File: src/rtl/pc_r32i_pkg.sv
// Shared RV32I branch condition codes; values match the B-type funct3 field.
package pc_r32i_pkg;

  typedef logic [2:0] branch_t;

  localparam branch_t BEQ  = 3'b000;
  localparam branch_t BNEQ = 3'b001;
  localparam branch_t BLT  = 3'b100;
  localparam branch_t BGE  = 3'b101;
  localparam branch_t BLTU = 3'b110;
  localparam branch_t BGEU = 3'b111;

endpackage

File: src/rtl/pc_r32i_branch_cond.sv
// Selects the comparator flag named by the branch code; purely combinational,
// no flow control. Codes 3'b010/3'b011 never select a flag.
module branch_cond_r32i
  import pc_r32i_pkg::*;
(
  input  logic [2:0] branch_type,
  input  logic       EQ,
  input  logic       NE,
  input  logic       LT,
  input  logic       LTU,
  input  logic       GE,
  input  logic       GEU,
  output logic       cond
);

  always_comb begin
    cond = 1'b0;
    case (branch_t'(branch_type))
      BEQ:     cond = EQ;
      BNEQ:    cond = NE;
      BLT:     cond = LT;
      BGE:     cond = GE;
      BLTU:    cond = LTU;
      BGEU:    cond = GEU;
      default: cond = 1'b0;
    endcase
  end

endmodule

File: src/rtl/pc_r32i.sv
// RV32I program counter: steps by STEP or loads a branch/jump target each cycle.
// One-cycle latency from sampled controls to ProgAddr; no stall, advances every edge.
module pc_r32i
  import pc_r32i_pkg::*;
#(
  parameter int               dataW      = 32,
  parameter logic [dataW-1:0] RESET_ADDR = '0,
  parameter int               STEP       = 4
) (
  input  logic             clock,
  input  logic             reset,
  input  logic             EQ,
  input  logic             NE,
  input  logic             LT,
  input  logic             LTU,
  input  logic             GE,
  input  logic             GEU,
  input  logic             TestBranch,
  input  logic [2:0]       PCBranchType,
  input  logic [dataW-1:0] BranchAddr,
  input  logic             AlwaysBranch,
  input  logic             AbsoluteBranch,
  output logic [dataW-1:0] ProgAddr
);

  logic             cond;
  logic             take;
  logic [dataW-1:0] target;
  logic [dataW-1:0] seq_addr;

  branch_cond_r32i u_cond (
    .branch_type (PCBranchType),
    .EQ          (EQ),
    .NE          (NE),
    .LT          (LT),
    .LTU         (LTU),
    .GE          (GE),
    .GEU         (GEU),
    .cond        (cond)
  );

  assign take = AlwaysBranch | (TestBranch & cond);

  // Absolute targets follow the JALR rule of clearing bit 0; relative sums wrap silently.
  assign target   = AbsoluteBranch ? {BranchAddr[dataW-1:1], 1'b0}
                                   : ProgAddr + BranchAddr;
  assign seq_addr = ProgAddr + dataW'(STEP);

  always_ff @(posedge clock or posedge reset) begin
    if (reset) begin
      ProgAddr <= RESET_ADDR;
    end else begin
      ProgAddr <= take ? target : seq_addr;
    end
  end

endmodule

File: config.mk
export PLATFORM = ihp-sg13g2
export DESIGN_NAME = pc_r32i
export DESIGN_NICKNAME = d
export VERILOG_FILES = /design/src/rtl/pc_r32i_pkg.sv /design/src/rtl/pc_r32i_branch_cond.sv /design/src/rtl/pc_r32i.sv
export SDC_FILE = /design/constraint.sdc
export NUM_CORES = 1
export LEC_CHECK = 0
export ABC_AREA = 1
export BUFFER_PORTS_ARGS = -buffer_cell sg13g2_buf_1
export CORE_MARGIN = 25
export CORE_UTILIZATION = 58
export DETAILED_ROUTE_END_ITERATION = 10
export PLACE_DENSITY = 0.82
export SLEW_MARGIN = 5
export SYNTH_ARGS = -nofsm -noshare
export SYNTH_HDL_FRONTEND = slang
export SYNTH_SLANG_ARGS = --single-unit
File: constraint.sdc
create_clock -name clock -period 3.55 [get_ports clock]
set_clock_uncertainty 0.05 [all_clocks]
set_input_delay 0.71 -clock clock [delete_from_list [all_inputs] [get_ports clock]]
set_output_delay 0.71 -clock clock [all_outputs]
set_load 0.01 [all_outputs]
==> run metrics, run 1 <==
most frequent CP cell=nand2_2; worst-skew pair later-pin latency=220 ps; switching power=0.498 mW; crit path kind=input pin to flip-flop; Worst Hold Depth=1; Fmax=0.285 GHz; worst-case clock buffer depth=2; worst path bufs/invs=2; routed wl Metal3=5.65 mm; H-tree depth=3; crit path max fanout=2; full die area=0.0235 mm^2; initial antenna violation count=0; Power Density=195 mW/mm^2; Residual DRC=0; Worst EP required=3600 ps; CP Depth=37; Worst Hold Endpoint=ProgAddr[2]$_DFF_PP0_; Arrival @ worst endpoint=3570 ps; status=finished clean; Post-Syn Area=0.00618 mm^2; r2r setup slk=230 ps; Synth Flop Type=dfrbpq_1; antenna viol nets, final=0; Slew @ Worst Pin=246 ps; root buffer cell=buf_4; num ports=78; largest net degree at the start of global routing=9; FF/Latch Area=0.00157 mm^2; nets@finish=783; hold_sp=ProgAddr[2]$_DFF_PP0_; Static Leak=205 nW; gr ovfl total=0; Layout area overhead=18.8%; num rows=26; TritonCTS Buffers=9; final core area utilization=72.8%; final wirelength=13.5 mm; Syn Area/Cell=10.5 um^2; Cell Count, Final, Fillers Out=735; Synth cell types=30; wl on Metal2=7.30 mm; VDD IR max=0.00385 V; Clock power frac=12.6%; fin crit share=98.9%; final hold violation count=0; final RePlAce weighted congestion=0.539; Starting Density=61.2%; post-synthesis sequential area ratio=25.4%; Mapped Cells=590; filler cell count=550; first-pass GRT wire length=21.6 mm; R2R Path End=ProgAddr[31]$_DFF_PP0_; DR WL/cell=18.3 um; Hold-fix buffers, CTS=0; flip-flop and latch count after synthesis=32; most common cell after layout, fill and taps aside=buf_1; Max Cap Viol=0; Worst R2R Start=ProgAddr[2]$_DFF_PP0_; top flop regs=ProgAddr: 32 flops; hold crit path type=flip-flop to flip-flop; Reg clk slew, reported paths=40 ps; max-fanout violation count=0; area of the multi-input gates=0.00376 mm^2; Pint=0.938 mW; max reg flops=32; DP HPWL=11.1 mm; antenna cells=0; clock sinks=32; Flop pwr share=43.9%; Gate power share=43.5%; Synth Warn #=1; Final Setup Violations=0; Max Slew Vio Count=0; vias per cell=5.27; RSZ-0062 raised after global routing=yes; Die W=153 um; cell depth of the worst flop-to-flop path=50; CP max stage cell=o21ai_1; Switching Share=34.7%; startpoint types=input pin; Tap Cells=0; DRT Pass-1 Iters=4; syn_nets=636; I/O Buffers=77; vias post-DR=3,875; 1st-iter DRT viols=239; CTS tree=done; dpl cells=710; Critical Path Max Stage Delay=130 ps; Die Ht=153 um; Worst slew margin=90.2%; top cell family by delay on the critical path=simple AND/OR/NAND/NOR gates; routed wl Metal4=518 um; DR top layer=Metal5; CORE AREA=0.0101 mm^2; most frequent cells in the layout=buf_1, nand2_1, inv_1; GRT Total Usage=7.70%; crit path time final=3510 ps; crit end category=flip-flop; largest reg by FF count=ProgAddr; share of layout cells above drive strength 1=14.1%; vias in the first global route=3,688
## worst max-delay path by stage
stage                       start                      to
finish              BranchAddr[0]  ProgAddr[31]$_DFF_PP0_
floorplan           BranchAddr[0]  ProgAddr[31]$_DFF_PP0_
global placement    BranchAddr[1]  ProgAddr[31]$_DFF_PP0_
CTS                 BranchAddr[1]  ProgAddr[31]$_DFF_PP0_
detailed placement  BranchAddr[1]  ProgAddr[31]$_DFF_PP0_
global route        BranchAddr[0]  ProgAddr[30]$_DFF_PP0_
## kinds of logic after synthesis
group           Yosys count  synth area share [%]
flops                    32                  25.4
compound gates          105                  15.8
xor+xnor                 14                  3.29
simple gates            297                  41.2
buf+inv                 142                  14.3
## per-layer routing
metal / vias to the layer above / global-route usage, %
Metal1: 2132 / -
Metal4: 2 / 0.192
Metal5: - / 0
Metal3: 103 / 11.8
Metal2: 1638 / 19.8
## what timing repair did
action,in CTS,in global routing
gates resized for setup,0,18
setup buffers,0,16
endpoints found under the setup margin,0,6
endpoints found under the hold margin,0,0
## power by group through the flow
| stage | logic, mW | clock network, mW | registers (mW) |
|---|---|---|---|
| CTS | 0.591 | 0.186 | 0.630 |
| detailed placement | 0.588 | 0 | 0.635 |
| global route | 0.703 | 0.200 | 0.641 |
| finish | 0.624 | 0.181 | 0.631 |
| global placement | 0.569 | 0 | 0.631 |
| floorplan | 0.401 | 0 | 0.640 |
## worst reg2reg max path: cells and delay by family (launching register included)
family | cells | stage delay (ps)
buffers and inverters | 20 | 870
flip-flops | 1 | 220
AND/OR/NAND/NOR | 29 | 1960
XOR/XNOR | 1 | 100
## layout make-up
cell class / count / share of cell area [%]
Clock buffer: 9 / 1.78
Timing Repair Buffer: 148 / 15.4
Multi-Input combinational cell: 416 / 51.2
Sequential cell: 32 / 21.4
Inverter: 130 / 10.2
## through the flow
stage | setup TNS [ps] | worst slack, ps | area, um^2 | total power [mW] | hold slack (ps)
floorplan | 0 | 248 | 6180 | 1.04 | 256
global placement | 0 | 15.5 | 7000 | 1.20 | 249
detailed placement | -402 | -151 | 7000 | 1.22 | 272
CTS | 0 | 62.5 | 7130 | 1.41 | 283
global route | -720 | -231 | 7340 | 1.54 | 304
finish | 0 | 38.2 | 7340 | 1.44 | 276
## synth_stat cells, types with 8 or more instances
cell,instances,area share [%]
nor2b_1,22,3.2
nand2_1,149,17
nor2_2,22,3.9
a21oi_1,58,8.5
o21ai_1,37,5.4
nand2b_1,8,1.2
inv_1,109,9.6
nand3_1,47,6.9
a22oi_1,8,1.4
xnor2_1,11,2.6
dfrbpq_1,32,25
inv_2,20,2.3
nand2_2,30,5.3
Note: power is estimated with default switching activity, not from simulation.
==> run 2: changes to the inputs <==
Settings changed: CTS_CLUSTER_SIZE set to 5, PLACE_DENSITY 0.82 to not set, PLACE_DENSITY_LB_ADDON set to 0.1.
==> run 2 against run 1 <==
The run now ends with negative setup slack unresolved. Utilization up 2.4 points. Critical path depth increased by 2. Sequential cell count unchanged. Final area is 3.3% higher. Non-clock buffer count grew 38. Largest cell class unchanged. Critical path type unchanged.
==> run metrics, run 2 (synthesized netlist as in run 1, its figures left out) <==
Reg clk slew, reported paths=40 ps (about the same); fin crit share=102% (+2.7 points); top flop regs=ProgAddr: 32 flops; crit path kind=input pin to flip-flop; Max Cap Viol=0 (unchanged); share of layout cells above drive strength 1=12.7% (-1.5 points); Cell Count, Final, Fillers Out=773 (+5.2%); Critical Path Max Stage Delay=130 ps (about the same); Worst slew margin=89.5% (-0.69 points); GRT Total Usage=7.82% (+0.12 points); Hold-fix buffers, CTS=0 (unchanged); dpl cells=711 (+0.14%); final RePlAce weighted congestion=0.496 (-8.0%); startpoint types=input pin; vias post-DR=4,229 (+9.1%); final hold violation count=0 (unchanged); num ports=78 (unchanged); Arrival @ worst endpoint=3660 ps (+90 ps); num rows=26 (unchanged); CORE AREA=0.0101 mm^2 (unchanged); Placed Area=0.00701 mm^2 (+0.10%); DP HPWL=11.2 mm (+0.60%); vias in the first global route=3,779 (+2.5%); final wirelength=15.1 mm (+12%); Worst EP required=3610 ps (about the same); most common cell after layout, fill and taps aside=buf_1; DR WL/cell=19.5 um (+6.4%); Static Leak=200 nW (-2.4%); worst-case clock buffer depth=2 (unchanged); VDD IR max=0.00357 V (-7.3%); largest reg by FF count=ProgAddr; root buffer cell=buf_4; hold crit path type=flip-flop to flip-flop; Final WS setup=-56.3 ps (-94.5 ps); Residual DRC=0 (unchanged); Die Ht=153 um (unchanged); H-tree depth=3 (unchanged); CP max stage cell=nand3_1; antenna viol nets, final=0 (unchanged); Max Slew Vio Count=0 (unchanged); worst-skew pair later-pin latency=230 ps (about the same); Final Setup Violations=2 (+2); failing checks=negative setup slack; most frequent CP cell=nand2_2; Slew @ Worst Pin=263 ps (+17.3 ps); crit path max fanout=3 (+1); Layout area overhead=22.7%; Fmax=0.277 GHz (-2.6%); Die W=153 um (unchanged); Final Instance Area=0.00759 mm^2 (+3.3%); Starting Density=61.2% (unchanged); crit end category=flip-flop; nets@finish=821 (+4.9%); first-pass GRT wire length=21.7 mm (+0.80%); RSZ-0062 raised after global routing=yes; initial antenna violation count=0 (unchanged); TritonCTS Buffers=9 (unchanged); CTS tree=done; max-fanout violation count=0 (unchanged); Tap Cells=0 (unchanged); full die area=0.0235 mm^2 (unchanged); max reg flops=32 (unchanged); gr ovfl total=0 (unchanged); most frequent cells in the layout=buf_1, nand2_1, inv_1; crit path time final=3610 ps (+94.5 ps); clock sinks=32 (unchanged); I/O Buffers=77 (unchanged); status=finished, violations left; antenna cells=0 (unchanged); vias per cell=5.47 (+3.8%); Power Density=193 mW/mm^2 (-1.5%); largest net degree at the start of global routing=9 (unchanged); DRT Pass-1 Iters=4 (unchanged); 1st-iter DRT viols=407 (+70%)
[run 2: area by class of cell]
class | instances | area (um^2)
clock buffers | 9 | 131
repair buffers | 186 | 1390
multi-input cells | 416 | 3740
fillers | 492 | 2510
inverters | 130 | 751
flip-flops and latches | 32 | 1570
[run 2: power by group]
| part | internal [mW] | switching (mW) | total, mW |
|---|---|---|---|
| Sequential | 0.582 | 0.0465 | 0.629 |
| Combinational | 0.268 | 0.378 | 0.646 |
| Clock | 0.0927 | 0.0938 | 0.187 |
[run 2: worst max-delay path, delay by kind of cell]
family / cells / cell delay, ps
buffers and inverters: 2 / 110
AO/OA/AOI/OAI: 1 / 70
AND/OR/NAND/NOR: 36 / 2730
[run 2: routing by layer]
| layer | routed length, um | track usage (%) | part of all wire, % | up-vias |
|---|---|---|---|---|
| Metal3 | 6190 | 12.2 | 41 | 211 |
| Metal4 | 1150 | 0 | 7.6 | 0 |
| Metal5 | 0 | 0 | 0 | - |
| Metal2 | 7740 | 19.9 | 51 | 1804 |
| Metal1 | - | - | - | 2214 |
[run 2: metrics by stage]
step | power [mW] | hold slack (ps) | setup slack, ps | utilization, % | TNS [ps]
floorplan | 1.04 | 256 | 248 | - | 0
global placement | 1.20 | 248 | -89.1 | 69.4 | -89.1
detailed placement | 1.22 | 260 | -165 | 69.4 | -258
CTS | 1.41 | 270 | 65.3 | 70.7 | 0
global route | 1.57 | 298 | -287 | 75.2 | -1120
finish | 1.46 | 284 | -56.3 | 75.2 | -95.0
[run 2: repair_timing]
item / CTS / global route
setup buffers: 0 / 53
gates resized for setup: 0 / 11
endpoints found under the setup margin: 0 / 4
[run 2: worst paths after layout]
check	endpoint	slack (ps)	from	cells past startpoint
worst max-delay path	ProgAddr[31]$_DFF_PP0_	-60	BranchAddr[1]	39
worst min-delay path	ProgAddr[0]$_DFFE_PP0P_	280	ProgAddr[0]$_DFFE_PP0P_	2
worst max register to register	ProgAddr[31]$_DFF_PP0_	210	ProgAddr[2]$_DFF_PP0_	50
worst min register to register	ProgAddr[0]$_DFFE_PP0P_	280	ProgAddr[0]$_DFFE_PP0P_	2
max in group asynchronous	ProgAddr[1]$_DFFE_PP0P_	1910	reset	5
min in group asynchronous	ProgAddr[12]$_DFF_PP0_	760	reset	2
==> run 3: changes to the inputs <==
Settings changed: PLACE_DENSITY set to 0.83, PLACE_DENSITY_LB_ADDON 0.1 to not set.
==> run 3 against run 2 <==
The run still ends with negative setup slack unresolved. Die area unchanged. Global-route usage is essentially flat. Non-clock buffer count increased by 124. Worst hold slack improved by 40 ps. Clock power rose by 7%. Sequential power up 1%. Wire length rose by 54%. Total power increased by 21%. Highest routed layer is now Metal5. Critical path type unchanged.
==> run metrics, run 3 (synthesized netlist as in run 1, its figures left out) <==
H-tree depth=3 (unchanged); VDD IR max=0.00241 V (-32%); Final Setup Violations=13 (+11); gr ovfl total=0 (unchanged); largest reg by FF count=ProgAddr; first-pass GRT wire length=21.9 mm (+0.83%); worst-skew pair later-pin latency=230 ps (about the same); Switching Share=40.5% (+5.1 points); max-fanout violation count=0 (unchanged); TritonCTS Buffers=9 (unchanged); Max Cap Viol=0 (unchanged); most common cell after layout, fill and taps aside=buf_1; Gate power share=52.7% (+8.5 points); status=finished, violations left; r2r setup slk=-450 ps (-660 ps); DP HPWL=11.6 mm (+3.2%); Flop pwr share=35.9% (-7.1 points); DR WL/cell=26.0 um (+33%); Fin Setup TNS=-5160 ps (-5070 ps); vias per cell=6.32 (+15%); crit end category=flip-flop; switching power=0.717 mW (+38%); initial antenna violation count=0 (unchanged); Worst R2R Start=ProgAddr[0]$_DFFE_PP0P_; Die Ht=153 um (unchanged); largest net degree at the start of global routing=9 (unchanged); top flop regs=ProgAddr: 32 flops; clock sinks=32 (unchanged); Tap Cells=0 (unchanged); Placed Area=0.00700 mm^2 (-0.21%); R2R Path End=ProgAddr[28]$_DFF_PP0_; worst-case clock buffer depth=2 (unchanged); most frequent CP cell=nand3_1; Worst Hold Endpoint=ProgAddr[0]$_DFFE_PP0P_; Hold-fix buffers, CTS=0 (unchanged); fin crit share=120% (+18 points); Final WS setup=-707 ps (-650 ps); Worst EP required=3600 ps (about the same); vias in the first global route=3,808 (+0.77%); startpoint types=input pin; Layout area overhead=37.7%; crit path max fanout=2 (-1); Fin Hold WS=323 ps (+39.5 ps); max reg flops=32 (unchanged); Cell Count, Final, Fillers Out=897 (+16%); final hold violation count=0 (unchanged); root buffer cell=buf_4; antenna viol nets, final=0 (unchanged); Overall Power=1.77 mW (+21%); num ports=78 (unchanged); num rows=26 (unchanged); Critical Path Max Stage Delay=200 ps (+70 ps); hold_sp=ProgAddr[0]$_DFFE_PP0P_; DRT Pass-1 Iters=5 (+1); Clock power frac=11.4% (-1.4 points); Reg clk slew, reported paths=50 ps (about the same); Arrival @ worst endpoint=4310 ps (+650 ps); vias post-DR=5,667 (+34%); final RePlAce weighted congestion=0.541 (+9.1%); Die W=153 um (unchanged); RSZ-0062 raised after global routing=yes; Final Instance Area=0.00851 mm^2 (+12%); cell depth of the worst flop-to-flop path=35 (-30%); final core area utilization=84.3% (+9.2 points); Starting Density=61.2% (unchanged); final wirelength=23.3 mm (+54%); Setup WS pre-CTS=-223 ps (-58.1 ps); I/O Buffers=77 (unchanged); CORE AREA=0.0101 mm^2 (unchanged); crit path kind=input pin to flip-flop; dpl cells=709 (-0.28%); share of layout cells above drive strength 1=11.3% (-1.4 points); hold crit path type=flip-flop to flip-flop; Residual DRC=0 (unchanged); Static Leak=168 nW (-16%); Slew @ Worst Pin=287 ps (+24.3 ps); Worst Hold Depth=2 (unchanged); GRT Total Usage=7.84% (+0.021 points); Power Density=208 mW/mm^2 (+7.8%); 1st-iter DRT viols=790 (+94%); crit path time final=4260 ps (+650 ps); full die area=0.0235 mm^2 (unchanged); CP max stage cell=nand4_1; Max Slew Vio Count=0 (unchanged); Fmax=0.235 GHz (-15%); most frequent cells in the layout=buf_1, nand2_1, inv_1; nets@finish=945 (+15%); failing checks=negative setup slack; Worst slew margin=88.5% (-0.97 points); antenna cells=0 (unchanged); Pint=1.05 mW (+11%); CTS tree=done
-- run 3: worst max path at each step --
stage                              from                     end  slack (ps)
after floorplan           BranchAddr[0]  ProgAddr[31]$_DFF_PP0_         250
after global placement    BranchAddr[0]  ProgAddr[31]$_DFF_PP0_          30
after detailed placement  BranchAddr[3]  ProgAddr[31]$_DFF_PP0_        -220
after CTS                 BranchAddr[3]  ProgAddr[31]$_DFF_PP0_          10
after global routing      BranchAddr[0]  ProgAddr[28]$_DFF_PP0_        -930
final                     BranchAddr[0]  ProgAddr[28]$_DFF_PP0_        -710
-- run 3: per-layer routing --
layer	wire, um	vias to the layer above	global-route usage, %
Metal2	9370	2435	20.2
Metal5	89	-	0
Metal1	-	2456	-
Metal4	5890	37	0.173
Metal3	7940	739	11.9
-- run 3: final cells by class --
cell class / instances / area, um^2
Clock buffer: 9 / 131
Fill cell: 359 / 1580
Inverter: 130 / 751
Multi-Input combinational cell: 416 / 3760
Sequential cell: 32 / 1570
Timing Repair Buffer: 310 / 2310
-- run 3: power by group through the flow --
stage          Clock [mW]  Sequential [mW]  Combinational, mW
2_1_floorplan           0            0.640              0.401
3_3_place_gp            0            0.630              0.566
3_5_place_dp            0            0.635              0.589
4_1_cts             0.191            0.630              0.593
5_1_grt             0.215            0.642              0.997
6_report            0.201            0.635              0.932
-- run 3: timing repair --
action / 4_1_cts / 5_1_grt
endpoints found under the setup margin: 0 / 5
setup buffers: 0 / 179
gates resized for setup: 0 / 15
-- run 3: critical path, delay by kind of cell --
| kind | cells | cell delay, ps |
|---|---|---|
| simple gates | 28 | 2820 |
| compound gates | 5 | 590 |
| buf+inv | 3 | 180 |
